$ cat src/rtl/prog_memory.sv
// Program/data register memory with a fetch port, a read/write data port and a
// valid/ready serial download engine. Define PROG_MEM_CLEAR_EN to zero-fill the array after reset.
module prog_memory #(
    parameter int DEPTH      = 16,
    parameter int DATA_WIDTH = 4,
    parameter int ADDR_WIDTH = 4
) (
    input  logic                  clk_i,
    input  logic                  reset_i,
    input  logic                  load_start_i,
    input  logic                  load_valid_i,
    input  logic [DATA_WIDTH-1:0] load_data_i,
    output logic                  load_ready_o,
    output logic                  load_done_o,
    output logic                  busy_o,
    input  logic                  fetch_en_i,
    input  logic [ADDR_WIDTH-1:0] fetch_addr_i,
    output logic [DATA_WIDTH-1:0] fetch_data_o,
    input  logic                  data_write_en_i,
    input  logic                  data_read_en_i,
    input  logic [ADDR_WIDTH-1:0] data_addr_i,
    input  logic [DATA_WIDTH-1:0] data_i,
    output logic [DATA_WIDTH-1:0] data_o
);

    localparam logic [ADDR_WIDTH-1:0] LAST_ADDR = ADDR_WIDTH'(DEPTH - 1);

`ifdef PROG_MEM_CLEAR_EN
    typedef enum logic [1:0] {S_IDLE, S_LOAD, S_CLEAR} state_t;
    localparam state_t RESET_STATE = S_CLEAR;
`else
    typedef enum logic [0:0] {S_IDLE, S_LOAD} state_t;
    localparam state_t RESET_STATE = S_IDLE;
`endif

    state_t                  state_q, state_d;
    logic [ADDR_WIDTH-1:0]   lptr_q, lptr_d;
    logic                    load_done_q, load_done_d;

    logic [DATA_WIDTH-1:0]   mem_q [DEPTH];

    logic                    wr_en;
    logic [ADDR_WIDTH-1:0]   wr_addr;
    logic [DATA_WIDTH-1:0]   wr_data;

    function automatic logic in_range(input logic [ADDR_WIDTH-1:0] addr);
        return 32'(addr) < DEPTH;
    endfunction

    // Next state, load pointer and the single array write port.
    always_comb begin
        state_d     = state_q;
        lptr_d      = lptr_q;
        load_done_d = 1'b0;
        wr_en       = 1'b0;
        wr_addr     = data_addr_i;
        wr_data     = data_i;

        case (state_q)
            S_IDLE: begin
                // The CPU write still lands in the cycle a download is started.
                if (data_write_en_i && in_range(data_addr_i)) begin
                    wr_en = 1'b1;
                end
                if (load_start_i) begin
                    state_d = S_LOAD;
                    lptr_d  = '0;
                end
            end

            S_LOAD: begin
                if (load_start_i) begin
                    lptr_d = '0;
                end else if (load_valid_i) begin
                    wr_en   = 1'b1;
                    wr_addr = lptr_q;
                    wr_data = load_data_i;
                    if (lptr_q == LAST_ADDR) begin
                        state_d     = S_IDLE;
                        lptr_d      = '0;
                        load_done_d = 1'b1;
                    end else begin
                        lptr_d = lptr_q + 1'b1;
                    end
                end
            end

`ifdef PROG_MEM_CLEAR_EN
            S_CLEAR: begin
                wr_en   = 1'b1;
                wr_addr = lptr_q;
                wr_data = '0;
                if (lptr_q == LAST_ADDR) begin
                    state_d = S_IDLE;
                    lptr_d  = '0;
                end else begin
                    lptr_d = lptr_q + 1'b1;
                end
            end
`endif

            default: begin
                state_d = S_IDLE;
                lptr_d  = '0;
            end
        endcase
    end

    always_ff @(posedge clk_i) begin
        if (reset_i) begin
            state_q     <= RESET_STATE;
            lptr_q      <= '0;
            load_done_q <= 1'b0;
        end else begin
            state_q     <= state_d;
            lptr_q      <= lptr_d;
            load_done_q <= load_done_d;
        end
    end

    // Array is not reset; with the clear option the CLEAR walk zero-fills it.
    always_ff @(posedge clk_i) begin
        if (wr_en && !reset_i) begin
            mem_q[wr_addr] <= wr_data;
        end
    end

    assign load_ready_o = (state_q == S_LOAD);
    assign busy_o       = (state_q != S_IDLE);
    assign load_done_o  = load_done_q;

    always_comb begin
        fetch_data_o = '0;
        data_o       = '0;
        if (state_q == S_IDLE) begin
            if (fetch_en_i && in_range(fetch_addr_i)) begin
                fetch_data_o = mem_q[fetch_addr_i];
            end
            if (data_read_en_i && in_range(data_addr_i)) begin
                data_o = mem_q[data_addr_i];
            end
        end
    end

endmodule

$ cat config.mk
export PLATFORM = ihp-sg13g2
export DESIGN_NAME = prog_memory
export DESIGN_NICKNAME = d
export VERILOG_FILES = /design/src/rtl/prog_memory.sv
export SDC_FILE = /design/constraint.sdc
export NUM_CORES = 1
export LEC_CHECK = 0
export CAP_MARGIN = 5
export CORE_MARGIN = 24
export CORE_UTILIZATION = 45
export CTS_BUF_LIST = sg13g2_buf_8
export CTS_CLUSTER_DIAMETER = 50
export CTS_CLUSTER_SIZE = 8
export DETAILED_ROUTE_END_ITERATION = 8
export DONT_BUFFER_PORTS = 1
export PLACE_DENSITY = 0.65
export SLEW_MARGIN = 20
export SYNTH_ARGS = -nofsm -noshare
export SYNTH_HDL_FRONTEND = slang
export SYNTH_SLANG_ARGS = --single-unit
export TNS_END_PERCENT = 5
$ cat constraint.sdc
create_clock -name clk_i -period 2.9 [get_ports clk_i]
set_input_delay 0.87 -clock clk_i [delete_from_list [all_inputs] [get_ports clk_i]]
set_output_delay 0.87 -clock clk_i [all_outputs]
set_load 0.01 [all_outputs]
Yosys cells after proc, flatten, opt, wreduce, memory -nomap -nowiden --
Memories as Yosys holds them, arrays and structs flattened. Cells that the tools add are included.
Storage, ports and cells: output and inout bits 11, input port bits 23, memory bits (writable) 64, memories 1, word-level logic and storage cells 41, flip-flop bits (word level) 6
Cells by class: reduce and logical (&&, ||, !) cells 4, $add $sub $neg 1, muxes and demuxes 27, bitwise gates (word level) 2, equal/unequal tests 3
Memories:
- mem_q | depth 16, bits a word 4, read ports 2, clocked after memory_dff 0, wr ports 1, RTL line 40 | logic [DATA_WIDTH-1:0] mem_q [DEPTH];
Operators by type and width (number):
- two-way mux 4 bit | 14
- two-way mux 1 bit | 10
- one-hot mux 4 bit (2 select lines) | 1
- adder 4 x 1 -> 4 bit (second input constant) | 1
- == test 4 bit (second input constant) | 1
- one-hot mux 1 bit (2 select lines) | 2
- OR reduction 4 bit | 1
- inequality test 3 bit (second input constant) | 1
- inequality test 2 bit (second input constant) | 1
- NOT 1 bit | 2
- AND reduction 2 bit | 1
- logical AND 1 bit | 1
- logical NOT 1 bit | 1

Logic depth before layout (Yosys ltp) --
Gate-level depths: netlist (run 1).
depth after elaboration 6, depth in mapped cells 7, gate-level depth less buffers 5

Worst setup path after synthesis (run 1) --
OpenSTA, ideal clock, no wires.
path type input to output, start point input data_addr_i[0], end point output data_o[0], stages on the path 5, data required time 2.030 ns, buffers on the path 2, arrival time 1.634 ns, slack 0.396 ns, cell sequence buf_8 > buf_4 > mux4_1 > mux4_1 > and2_1
On the way: longest elaborated chain between the ends 3
Ends and longest elaborated chain:
- from (decl) | RTL line 21 | input logic [ADDR_WIDTH-1:0] data_addr_i,
- memory read (16 x 4 bit)
- two-way mux 4 bit | RTL line 139 | if (data_read_en_i && in_range(data_addr_i)) begin
- two-way mux 4 bit | RTL line 135 | if (state_q == S_IDLE) begin
- to (decl) | RTL line 23 | output logic [DATA_WIDTH-1:0] data_o
No other way between the ends.

Worst setup path after layout (run 1) --
start point input fetch_en_i, end point output fetch_data_o[3]
On the way: longest elaborated chain between the ends 2
Ends and longest elaborated chain:
- from (decl) | RTL line 16 | input logic fetch_en_i,
- two-way mux 4 bit | RTL line 136 | if (fetch_en_i && in_range(fetch_addr_i)) begin
- two-way mux 4 bit | RTL line 135
- to (decl) | RTL line 18 | output logic [DATA_WIDTH-1:0] fetch_data_o,
No other way between the ends.

==> summary.md, run 1 <==
| Metric | Value |
|---|---|
| Post-Syn Instances | about 320 |
| DP HPWL | between 10000 and 15000 µm |
| Number of distinct library cells after synthesis | 31 |
| Outcome | finished, violations left |
| Gr ovfl total | 0 |
| Critical Path Most Common Cell | o21ai_1 |
| Endpoints failing setup | 0 |
| Net Sw Frac | 18.03% |
| Min-delay worst type | flip-flop to flip-flop |
| Yosys reg bits | 70 |
| Clock transition at path regs | 30 ps |
| Hold Violations, Final | 0 |
| Initial antenna violation count | 0 |
| H-Tree Depth | 4 |
| Die span in x | 176.9 µm |
| Number of clock sinks | 70 |
| Max-fanout violation count | 1 |
| Crit path required time | just over 2000 ps |
| Mean post-synth cell area | about 23 µm² |
| Tapcells | 0 |
| Worst Setup End Kind | primary output |
| Main combinational cell family by area after synthesis | multiplexers |
| Critical path depth | 5 |
| Worst path arrival time | 1490 ps |
| Combinational power share | 12.0% |
| Share of layout cells above drive strength 1 | 9.669% |
| Die area | around 0.031 mm² |
| Switching pwr | 0.0004850 W |
| Rows | 33 |
| Post-CTS Hold Buffers | 0 |
| Worst Setup Start Kind | primary input |
| Slew HR | 85.48% |
| GPL Wtd Cong | 0.4933 |
| Critical-path cell list | nor2b_1 -> nand2_1 -> nor3_1 -> o21ai_1 -> o21ai_1 |
| # IOs | 34 |
| Xor and xnor area share after synthesis | 0.7767% |
| Worst Tran Pin Value | 364.1 ps |
| Min Tclk post-route | roughly 2400 ps |
| Clock network power share | roughly a quarter |
| Core box area | 0.01605 mm² |
| MaxCap Viol Count | 0 |
| Setup Crit Path Kind | primary input to primary output |
| LEAKAGE | 543.8 nW |
| DR DRC count | 0 |
| Multi-input gate area | 0.003609 mm² |
| Via Count | 2513 |
| GRT Total Usage | 6.103% |
| Simple-gate share of the synthesized area | around 10% |
| CTS resizes | 0 |
| RSZ-0062 raised after global routing | false |
| Period utilisation layout | 81.47% |
| Total length of routed wires | 13390 µm |
| Failing checks | fanout limit |
| 1st-pass router iterations | 4 |
| Layout Nets | 408 |
| Routed Antenna Nets | 0 |
| FF/Latch Area | 0.003429 mm² |
| Utilization after layout | about half |
| Cells after DPL | 366 |
| Clk Latency, worst-skew pair | around 230 ps |
| Root Buffer Master | buf_8 |
| Fill cell count | roughly 860 |
| Pin count of the biggest net entering global routing | 20 |
| Internal | ~0.0022 W |
| YS warnings | 1 |
| Worst vdd ir | around 2.2 mV |
| Wire per inst | 34.06 µm |
| Cell area after synthesis | 0.007475 mm² |
| Register area share after synthesis | 45.87% |
| Worst-path maximum fanout | 4 |
| Die H | between 150 and 200 µm |
| CTS Buf Count | 17 |
| Cell Count, Final, Fillers Out | between 300 and 400 |
| CP Buf/Inv Count | 0 |
| PD cells | 332.2 mW/mm² |
| Sequential power share | 61.3% |
| Fmax | 0.4232 GHz |
| Vias in the first global route | 2671 |
| Setup tns final | 0 ps |
| First-pass GRT wire length | 20390 µm |
| Kind of cell adding the most delay to the critical path | simple AND/OR/NAND/NOR gates |
| CTS tree | built |
| Mux cell area share after synthesis | 34.25% |
| Slowest CP cell | nor2b_1 |
| Hold WS | roughly 330 ps |
| Post-synthesis compound-gate area fraction | approximately 3.2% |
| IO buf count | 0 |
| DR iter-0 viols | 118 |
| Slew Viols, Final | 0 |
| Worst path max stage delay | between 150 and 200 ps |
| Area delta synth->final | 8.301% |
| Worst r2r path cells | 6 |
| Tot Pwr | 0.002690 W |
| Hold path depth | 1 |
| Setup Skew | 4.512 ps |
| ANT cells | 0 |
| Setup repair bufs after CTS | 0 |
| Via/cell ratio | roughly 6.4 |
| Starting Density | 46.59% |
| Clock buffer depth | 2 |
worst paths after layout:
| kind | start | end | slack, ps |
|---|---|---|---|
| min | mem_q[2][1] | mem_q[2][1] | 330 |
| max | fetch_en_i | fetch_data_o[3] | 540 |
| min reg2reg | mem_q[2][1] | mem_q[2][1] | 330 |
| max reg2reg | busy_o | mem_q[2][0] | 1080 |
metal layers:
layer,vias up,wire (µm),global-route usage [%],part of all wire (%)
Metal5,-,0,0,0
Metal4,0,562,0.2457,4.2
Metal3,44,5914,9.637,44
Metal2,1152,6909,15.16,52
Metal1,1317,-,-,-
final cells by class:
class / count / area share, %
multi-input cells: 212 / 44.58
clock buffers: 17 / 4.953
tie cells: 70 / 6.275
repair buffers: 10 / 0.8965
flip-flops and latches: 70 / 42.36
inverters: 4 / 0.2689
clock inverters: 10 / 0.6723
cells in the mapped netlist:
library cell   n  share of area [%]
mux2_1        76                 18
dfrbpq_1      70                 46
mux4_1        31                 16
nor2_1        16                1.6
buf_4         15                2.9
nand2_2       14                2.0
o21ai_1       11                1.3
buf_2         10                1.2
nor2b_1        9                1.1
nand2b_1       7               0.85
a21oi_1        6               0.73
nand2_1        6               0.58
nor3_1         6               0.73
a21o_1         4               0.68
buf_1          4               0.39
inv_1          4               0.29
nand2b_2       4               0.78
a22oi_1        3               0.44
buf_8          3               0.95
nand3_1        3               0.36
and2_1         2               0.24
nand3b_1       2               0.34
nor4_2         2               0.58
or2_1          2               0.24
xnor2_1        2               0.39
xor2_1         2               0.39
and3_1         1               0.17
nand4_1        1               0.15
nor3_2         1               0.22
nor4_1         1               0.15
tiehi          1              0.097
placed cells by master, fill, tap and decap left out, drive strengths merged:
| cell | netlist | final |
|---|---|---|
| a21o | 4 | 4 |
| a21oi | 6 | 6 |
| a22oi | 3 | 3 |
| and2 | 2 | 2 |
| and3 | 1 | 1 |
| buf | 32 | 27 |
| dfrbpq | 70 | 70 |
| inv | 4 | 14 |
| mux2 | 76 | 76 |
| mux4 | 31 | 31 |
| nand2 | 20 | 20 |
| nand2b | 11 | 11 |
| nand3 | 3 | 3 |
| nand3b | 2 | 2 |
| nand4 | 1 | 1 |
| nor2 | 16 | 16 |
| nor2b | 9 | 9 |
| nor3 | 7 | 7 |
| nor4 | 3 | 3 |
| o21ai | 11 | 11 |
| or2 | 2 | 2 |
| tiehi | 1 | 70 |
| xnor2 | 2 | 2 |
| xor2 | 2 | 2 |
state kept, by name (all words and copies together) (netlist names):
signal and flops:
busy_o 1, load_done_o 1, lptr_q 4, mem_q 64
worst register-to-register path: stages (launching register included):
cell	delay (ps)
dfrbpq_1	310
buf_1	200
nand3b_1	200
buf_1	200
o21ai_1	340
nand2b_2	260
mux2_1	190
power by group through the flow:
stage / Clock, W / Sequential, W / Combinational (W)
after floorplan: 0 / 0.00162 / 0.000308
after global placement: 0 / 0.00166 / 0.000320
after detailed placement: 0 / 0.00166 / 0.000322
after CTS: 0.000728 / 0.00165 / 0.000325
after global routing: 0.000775 / 0.00167 / 0.000353
final: 0.000718 / 0.00165 / 0.000322
metrics by stage:
| stage | setup WS, ps | area [µm²] |
|---|---|---|
| after floorplan | 396.5 | 7976 |
| after global placement | 501.2 | 7640 |
| after detailed placement | 483.4 | 7640 |
| after CTS | 481.8 | 8096 |
| after global routing | 399.3 | 8096 |
| final | 537.3 | 8096 |
kinds of logic after synthesis:
group           after synthesis
xor+xnor                      4
buf+inv                      36
simple gates                 77
mux                         107
flops                        70
compound gates               24
other cells                   1
Note: power is estimated with default switching activity, not from simulation.
==> run 2: changes to the inputs <==
- ABC_AREA: not set -> 1
- PLACE_DENSITY: 0.65 -> 0.67
- clock period: 2.9 -> 2 ns (I/O delays scaled with it)
==> run 2 against run 1 <==
  * Largest power group unchanged
  * Final area up 19%
  * Sequential power is 47% higher
  * Worst setup slack worse by 470 ps
  * Critical endpoint is now fetch_data_o[2]
  * The run still ends with fanout limit unresolved
  * Clock power up 45%
  * Die area grew 12%
  * Utilization up 0.46 points
  * Largest cell class unchanged
  * Final cell count increased by 110%
  * Non-clock buffer count increased by 42
  * Combinational power up 100%
  * First-iteration DRC count grew to 3.3 times the previous value
==> summary.md, run 2 <==
| Metric | Value |
|---|---|
| Max-fanout violation count | 1 (unchanged) |
| Min-delay worst type | flip-flop to flip-flop |
| Worst Setup Start Kind | primary input |
| Worst r2r path cells | 10 (+4) |
| Number of clock sinks | 70 (unchanged) |
| IO buf count | 0 (unchanged) |
| Predominant post-synthesis flop cell | dfrbpq_1 |
| Max FFs per register | 64 (unchanged) |
| DP HPWL | 15310 µm (+48%) |
| Biggest area consumer among synthesized cells | dfrbpq_1 |
| Endpoints failing setup | 0 (unchanged) |
| Critical-path cell list | inv_1 -> buf_2 -> nand3_1 -> nand3_1 -> nand3_1 -> a21oi_1 |
| Via/cell ratio | 5.718 (-11%) |
| PD cells | 427.9 mW/mm² (+29%) |
| Worst path max stage delay | 220 ps (+50 ps) |
| CTS Buf Count | 17 (unchanged) |
| Outcome | finished, violations left |
| Worst Tran Pin Value | 264.8 ps (-99.31 ps) |
| Slew Viols, Final | 0 (unchanged) |
| Rows | 36 (+9.1%) |
| Most instantiated cells after synthesis | nand2_1 (270), nand3_1 (165), inv_1 (76), dfrbpq_1 (70) |
| Setup repair bufs after CTS | 0 (unchanged) |
| Worst R2R End | mem_q[8][0] |
| 1st-pass router iterations | 4 (unchanged) |
| Min-delay src | mem_q[6][1] |
| Worst Setup End Kind | primary output |
| Fill cell count | 1182 (+37%) |
| MaxCap Viol Count | 0 (unchanged) |
| Root Buffer Master | buf_8 |
| Tot Pwr | 0.004112 W (+53%) |
| Most common cell after layout, fill and taps aside | nand2_1 |
| Clock transition at path regs | 30 ps (about the same) |
| R2r startpoint | busy_o |
| Period utilisation layout | 96.80% |
| Critical Path Most Common Cell | nand3_1 |
| First-pass GRT wire length | 29710 µm (+46%) |
| Setup Crit Path Kind | primary input to primary output |
| # IOs | 34 (unchanged) |
| Post-Syn Instances | 712 (+120%) |
| LEAKAGE | 606.1 nW (+11%) |
| Vias in the first global route | 4508 (+69%) |
| Via Count | 4649 (+85%) |
| Total length of routed wires | 18790 µm (+40%) |
| Die area | 0.03497 mm² (+12%) |
| ANT cells | 0 (unchanged) |
| Pin count of the biggest net entering global routing | 39 (+95%) |
| Commonest cells after routing, fill and taps aside | nand2_1 (270), nand3_1 (165), inv_1 (85), dfrbpq_1 (70), tiehi (70) |
| DR iter-0 viols | 389 (+230%) |
| Most flop-heavy register | mem_q |
| Hold path depth | 2 (+1) |
| Fmax | about 0.52 GHz |
| YS warnings | 1 (unchanged) |
| RSZ-0062 raised after global routing | true |
| Setup tns final | 0 ps (unchanged) |
| Area delta synth->final | 10.52% |
| Layout Nets | 828 (+100%) |
| Slew HR | 89.44% (+4.0 points) |
| Wire per inst | 23.12 µm (-32%) |
| DR DRC count | 0 (unchanged) |
| Biggest regs | mem_q (64), lptr_q (4) |
| Worst path arrival time | 1340 ps (-150 ps) |
| CTS tree | built |
| Number of distinct library cells after synthesis | 20 (-35%) |
| Core box area | 0.01888 mm² (+18%) |
| Tapcells | 0 (unchanged) |
| Worst-path maximum fanout | 14 (+10) |
| Initial antenna violation count | 0 (unchanged) |
| Cell area after synthesis | 0.008696 mm² (+16%) |
| Clock buffer depth | 2 (unchanged) |
| Die H | 187.0 µm (+5.7%) |
| GRT Total Usage | 7.631% (+1.5 points) |
| Failing checks | fanout limit |
| H-Tree Depth | 4 (unchanged) |
| GPL Wtd Cong | 0.5351 (+8.5%) |
| Share of layout cells above drive strength 1 | 8.733% (-0.94 points) |
| Starting Density | 46.07% (-0.52 points) |
| Register area share after synthesis | 39.43% (-6.4 points) |
| Gr ovfl total | 0 (unchanged) |
| Mean post-synth cell area | 12.21 µm² (-48%) |
| Top-count cell post-synth | nand2_1 |
| Die span in x | 187.0 µm (+5.7%) |
| Hold Violations, Final | 0 (unchanged) |
| Routed Antenna Nets | 0 (unchanged) |
| Clk Latency, worst-skew pair | 230 ps (about the same) |
| Worst vdd ir | 9.713 mV (+330%) |
| Cells taking the most area after synthesis | dfrbpq_1 (39%), nand2_1 (23%), nand3_1 (17%) |
| Slowest CP cell | a21oi_1 |
| Yosys reg bits | 70 (unchanged) |
| Crit path required time | 1400 ps (-630 ps) |
| Setup Skew | 4.276 ps (-0.2351 ps) |
| Share of Yosys cell area claimed by the top area cell type | 39.43% (-6.4 points) |
| Internal reg-to-reg setup slack | 460 ps (-620 ps) |
| Min Tclk post-route | 1936 ps |
| Hold EP | mem_q[6][1] |
## run 2: cell types whose count changed after synthesis, moves of 11 or more
cell | before | now
nand2_1 | 6 | 270
nand3_1 | 3 | 165
mux4_1 | 31 | 0
buf_4 | 15 | 4
mux2_1 | 76 | 4
buf_1 | 4 | 18
inv_1 | 4 | 76
## run 2: worst max-delay path: cells and delay by family
kind / cells / cell delay, ps
and+or+nand+nor: 3 / 240
buffers and inverters: 2 / 260
AOI/OAI and AO/OA: 1 / 220
## run 2: cells by family (layout without fill, tap and decap cells)
logic type	after synthesis	count (layout)	share of synthesized area, %
muxes	4	4	0.8346
buffers and inverters	125	157	11.54
and+or+nand+nor	492	492	45.96
DFF	70	70	39.43
other	1	70	0.08346
AOI/OAI and AO/OA	20	20	2.149
## run 2: per-stage QoR
step                      cells  setup slack (ps)  cell area (µm²)  hold WS [ps]  util, %
after detailed placement    786             5.006             9110         280.4    48.26
after floorplan             781             91.20             9197         264.4        -
after global placement      786             9.454             9110         277.4    48.26
after CTS                   813             1.609             9566         289.0    50.67
after global routing        813            -5.172             9611         301.6    50.91
final                       813             63.99             9611         285.3    50.91
## run 2: final cells by class
cell class	instances	area [µm²]	share of cell area (%)
Multi-Input combinational cell	516	4295	44.69
Timing Repair Buffer	52	493.5	5.135
Inverter	78	430.0	4.474
Sequential cell	70	3429	35.68
Clock buffer	17	401.0	4.172
Tie cell	70	508.0	5.286
Clock inverter	10	54.43	0.5664
## run 2: worst max-delay path by stage
stage                      end  cells after the start             from  slack (ps)
5_1_grt              data_o[3]                      6   data_addr_i[0]          -5
6_report       fetch_data_o[2]                      6  fetch_addr_i[0]          60
3_5_place_dp         data_o[1]                      6   data_addr_i[0]           5
2_1_floorplan  fetch_data_o[2]                      7  fetch_addr_i[0]          90
4_1_cts              data_o[1]                      6   data_addr_i[0]           2
3_3_place_gp         data_o[3]                      6   data_addr_i[0]           9
## run 2: where the power goes
group	internal, W	switching (W)	total (W)
clock network	0.000632	0.000404	0.00104
registers	0.00230	0.000118	0.00242
logic	0.000238	0.000416	0.000654
total	0.00317	0.000938	0.00411
## run 2: routing by layer
| metal | global-route usage [%] | up-vias | wire length (µm) |
|---|---|---|---|
| Metal5 | 0 | - | 41 |
| Metal4 | 0.3908 | 5 | 1114 |
| Metal2 | 19.16 | 2053 | 9497 |
| Metal1 | - | 2416 | - |
| Metal3 | 11.84 | 175 | 8140 |
## run 2: timing repair
action | 4_1_cts | 5_1_grt
setup endpoints to repair | 0 | 7
hold buffers | 0 | 0
gates resized for setup | 0 | 9
==> run 3: changes to the inputs <==
- CELL_PAD_IN_SITES_DETAIL_PLACEMENT: not set -> 0
- CELL_PAD_IN_SITES_GLOBAL_PLACEMENT: not set -> 2
- CORE_UTILIZATION: 45 -> 35
- CTS_BUF_LIST: sg13g2_buf_8 -> not set
- PLACE_DENSITY: 0.67 -> 0.81
==> run 3 against run 2 <==
  * Sequential power about the same
  * Sequential cell count unchanged
  * Die area up 21%
  * Final cell count up 0.37%
  * Via count down 3.6%
  * Non-clock buffer count up 3
  * Worst hold slack better by 0.92 ps
  * Clock power up 66%
  * Routed wire length up 5.9%
  * The run still ends with fanout limit unresolved
  * Largest cell class unchanged
  * Sequential share of layout area down 1.3 points
  * Combinational power up 1%
  * Global-route usage down 1.0 points
==> summary.md, run 3 (synthesis gave the netlist of run 2 again) <==
| Metric | Value |
|---|---|
| Outcome | finished, violations left |
| Failing checks | fanout limit |
| Setup repair bufs after CTS | 0 (unchanged) |
| WL Metal3 | 8894 µm (+9.3%) |
| Min Tclk post-route | 1915 ps (-21.13 ps) |
| Die area | 0.04228 mm² (+21%) |
| Routed Antenna Nets | 0 (unchanged) |
| Most flop-heavy register | mem_q |
| Total length of routed wires | 19910 µm (+5.9%) |
| Rows | 41 (+14%) |
| Multi-input gate area | 0.004273 mm² (-0.51%) |
| Hold Violations, Final | 0 (unchanged) |
| GPL Wtd Cong | 0.4837 (-9.6%) |
| Metal2 Wirelength | 10700 µm (+13%) |
| ANT cells | 0 (unchanged) |
| Share of layout cells above drive strength 1 | 8.946% (+0.21 points) |
| Crit path required time | 1400 ps (about the same) |
| Worst path max stage delay | 140 ps (-80 ps) |
| Vias in the first global route | 4551 (+0.95%) |
| RSZ-0062 raised after global routing | true |
| Post-CTS Hold Buffers | 0 (unchanged) |
| Layout Nets | 831 (+0.36%) |
| Tot Pwr | 0.004805 W (+17%) |
| Fill cell count | 1620 (+37%) |
| Die span in x | 205.6 µm (+10%) |
| LEAKAGE | 933.5 nW (+54%) |
| Biggest regs | mem_q (64), lptr_q (4) |
| IO buf count | 0 (unchanged) |
| Starting Density | 35.64% (-10 points) |
| Min-delay worst type | flip-flop to flip-flop |
| Critical Path Most Common Cell | nand3_1 |
| Worst vdd ir | 17.53 mV (+81%) |
| Clock buffer depth | 2 (unchanged) |
| Max FFs per register | 64 (unchanged) |
| Commonest cells after routing, fill and taps aside | nand2_1 (270), nand3_1 (165), inv_1 (84), dfrbpq_1 (70), tiehi (70) |
| Clk Latency, worst-skew pair | 310 ps (+80 ps) |
| Initial antenna violation count | 0 (unchanged) |
| Worst Setup Start Kind | primary input |
| Worst path arrival time | 1310 ps (-30 ps) |
| DP HPWL | 16000 µm (+4.5%) |
| Critical-path cell list | inv_1 -> buf_8 -> nand3_1 -> nand3_1 -> nand3_1 -> a21oi_1 -> buf_2 |
| First-pass GRT wire length | 30870 µm (+3.9%) |
| Worst Tran Pin Value | 268.8 ps (+4.015 ps) |
| Area delta synth->final | 14.83% |
| Via/cell ratio | 5.491 (-4.0%) |
| Slew Viols, Final | 0 (unchanged) |
| CTS tree | built |
| Fin area | 0.009986 mm² (+3.9%) |
| Slowest CP cell | a21oi_1 |
| CTS Buf Count | 17 (unchanged) |
| Setup Crit Path Kind | primary input to primary output |
| Gr ovfl total | 0 (unchanged) |
| Internal reg-to-reg setup slack | 380 ps (-80 ps) |
| H-Tree Depth | 4 (unchanged) |
| Worst-path maximum fanout | 17 (+3) |
| 1st-pass router iterations | 4 (unchanged) |
| Pin count of the biggest net entering global routing | 39 (unchanged) |
| MaxCap Viol Count | 0 (unchanged) |
| Wire per inst | 24.40 µm (+5.5%) |
| Core box area | 0.02440 mm² (+29%) |
| Fmax | 0.5222 GHz (+1.1%) |
| PD cells | 481.2 mW/mm² (+12%) |
| Number of clock sinks | 70 (unchanged) |
| Post-place instance area | 0.009119 mm² (about the same) |
| # IOs | 34 (unchanged) |
| FF/Latch Area | 0.003429 mm² (unchanged) |
| Most common cell after layout, fill and taps aside | nand2_1 |
| Die H | 205.6 µm (+10%) |
| Endpoints failing setup | 0 (unchanged) |
| Period utilisation layout | 95.74% (-1.1 points) |
| DR DRC count | 0 (unchanged) |
| Slew HR | 89.28% (-0.16 points) |
| Max-fanout violation count | 1 (unchanged) |
| Tapcells | 0 (unchanged) |
| Clock transition at path regs | 30 ps (about the same) |
| Setup Skew | 7.230 ps (+2.954 ps) |
| Root Buffer Master | buf_8 |
| GRT Total Usage | 6.609% (-1.0 points) |
| DR iter-0 viols | 244 (-37%) |
| Via Count | 4481 (-3.6%) |
| Worst Setup End Kind | primary output |
| Metal4 WL post-DR | 310 µm (-72%) |
## run 3: path summary, 6_finish.rpt
| kind | startpoint | endpoint | cells after the start |
|---|---|---|---|
| hold reg to reg | mem_q[2][1] | mem_q[2][1] | 2 |
| setup reg to reg | busy_o | mem_q[7][1] | 11 |
| setup / recovery | data_addr_i[0] | data_o[1] | 7 |
| hold / removal | mem_q[2][1] | mem_q[2][1] | 2 |
## run 3: metal layers
metal   up-vias  global-route usage (%)  share of wire, %
Metal1     2425                       -                 -
Metal2     1988                   15.91                54
Metal3       68                   11.03                45
Metal4        0                       0               1.6
Metal5        -                       0                 0
## run 3: cell type report
| cell class | instances | area share, % |
|---|---|---|
| clock inverters | 10 | 0.5451 |
| clock buffers | 17 | 7.504 |
| flip-flops and latches | 70 | 34.34 |
| repair buffers | 55 | 5.305 |
| multi-input cells | 516 | 42.79 |
| inverters | 78 | 4.433 |
| tie cells | 70 | 5.087 |
## run 3: critical path, delay by kind of cell
kind	cells	cell delay, ps
and+or+nand+nor	3	230
buffers and inverters	3	340
AOI/OAI and AO/OA	1	140
## run 3: where the power goes
part,switching (W),internal (W)
combinational,0.000420,0.000241
clock,0.000513,0.00121
sequential,0.000115,0.00230
total,0.00105,0.00376
## run 3: repair_timing
action / 4_1_cts / 5_1_grt
resized for setup: 2 / 10
pin swaps: 0 / 2
endpoints found under the setup margin: 3 / 8
## run 3: per-stage QoR
stage                     hold WS, ps  instances  TNS, ps  utilization [%]  setup WS [ps]
after global routing            304.7        816   -3.287            40.93         -3.287
after global placement          277.2        789   -83.87            37.37         -57.11
final                           286.3        816        0            40.93          85.12
after detailed placement        282.0        789   -93.81            37.37         -79.30
after floorplan                 264.4        781        0                -          91.20
after CTS                       290.3        816        0            40.68          2.572
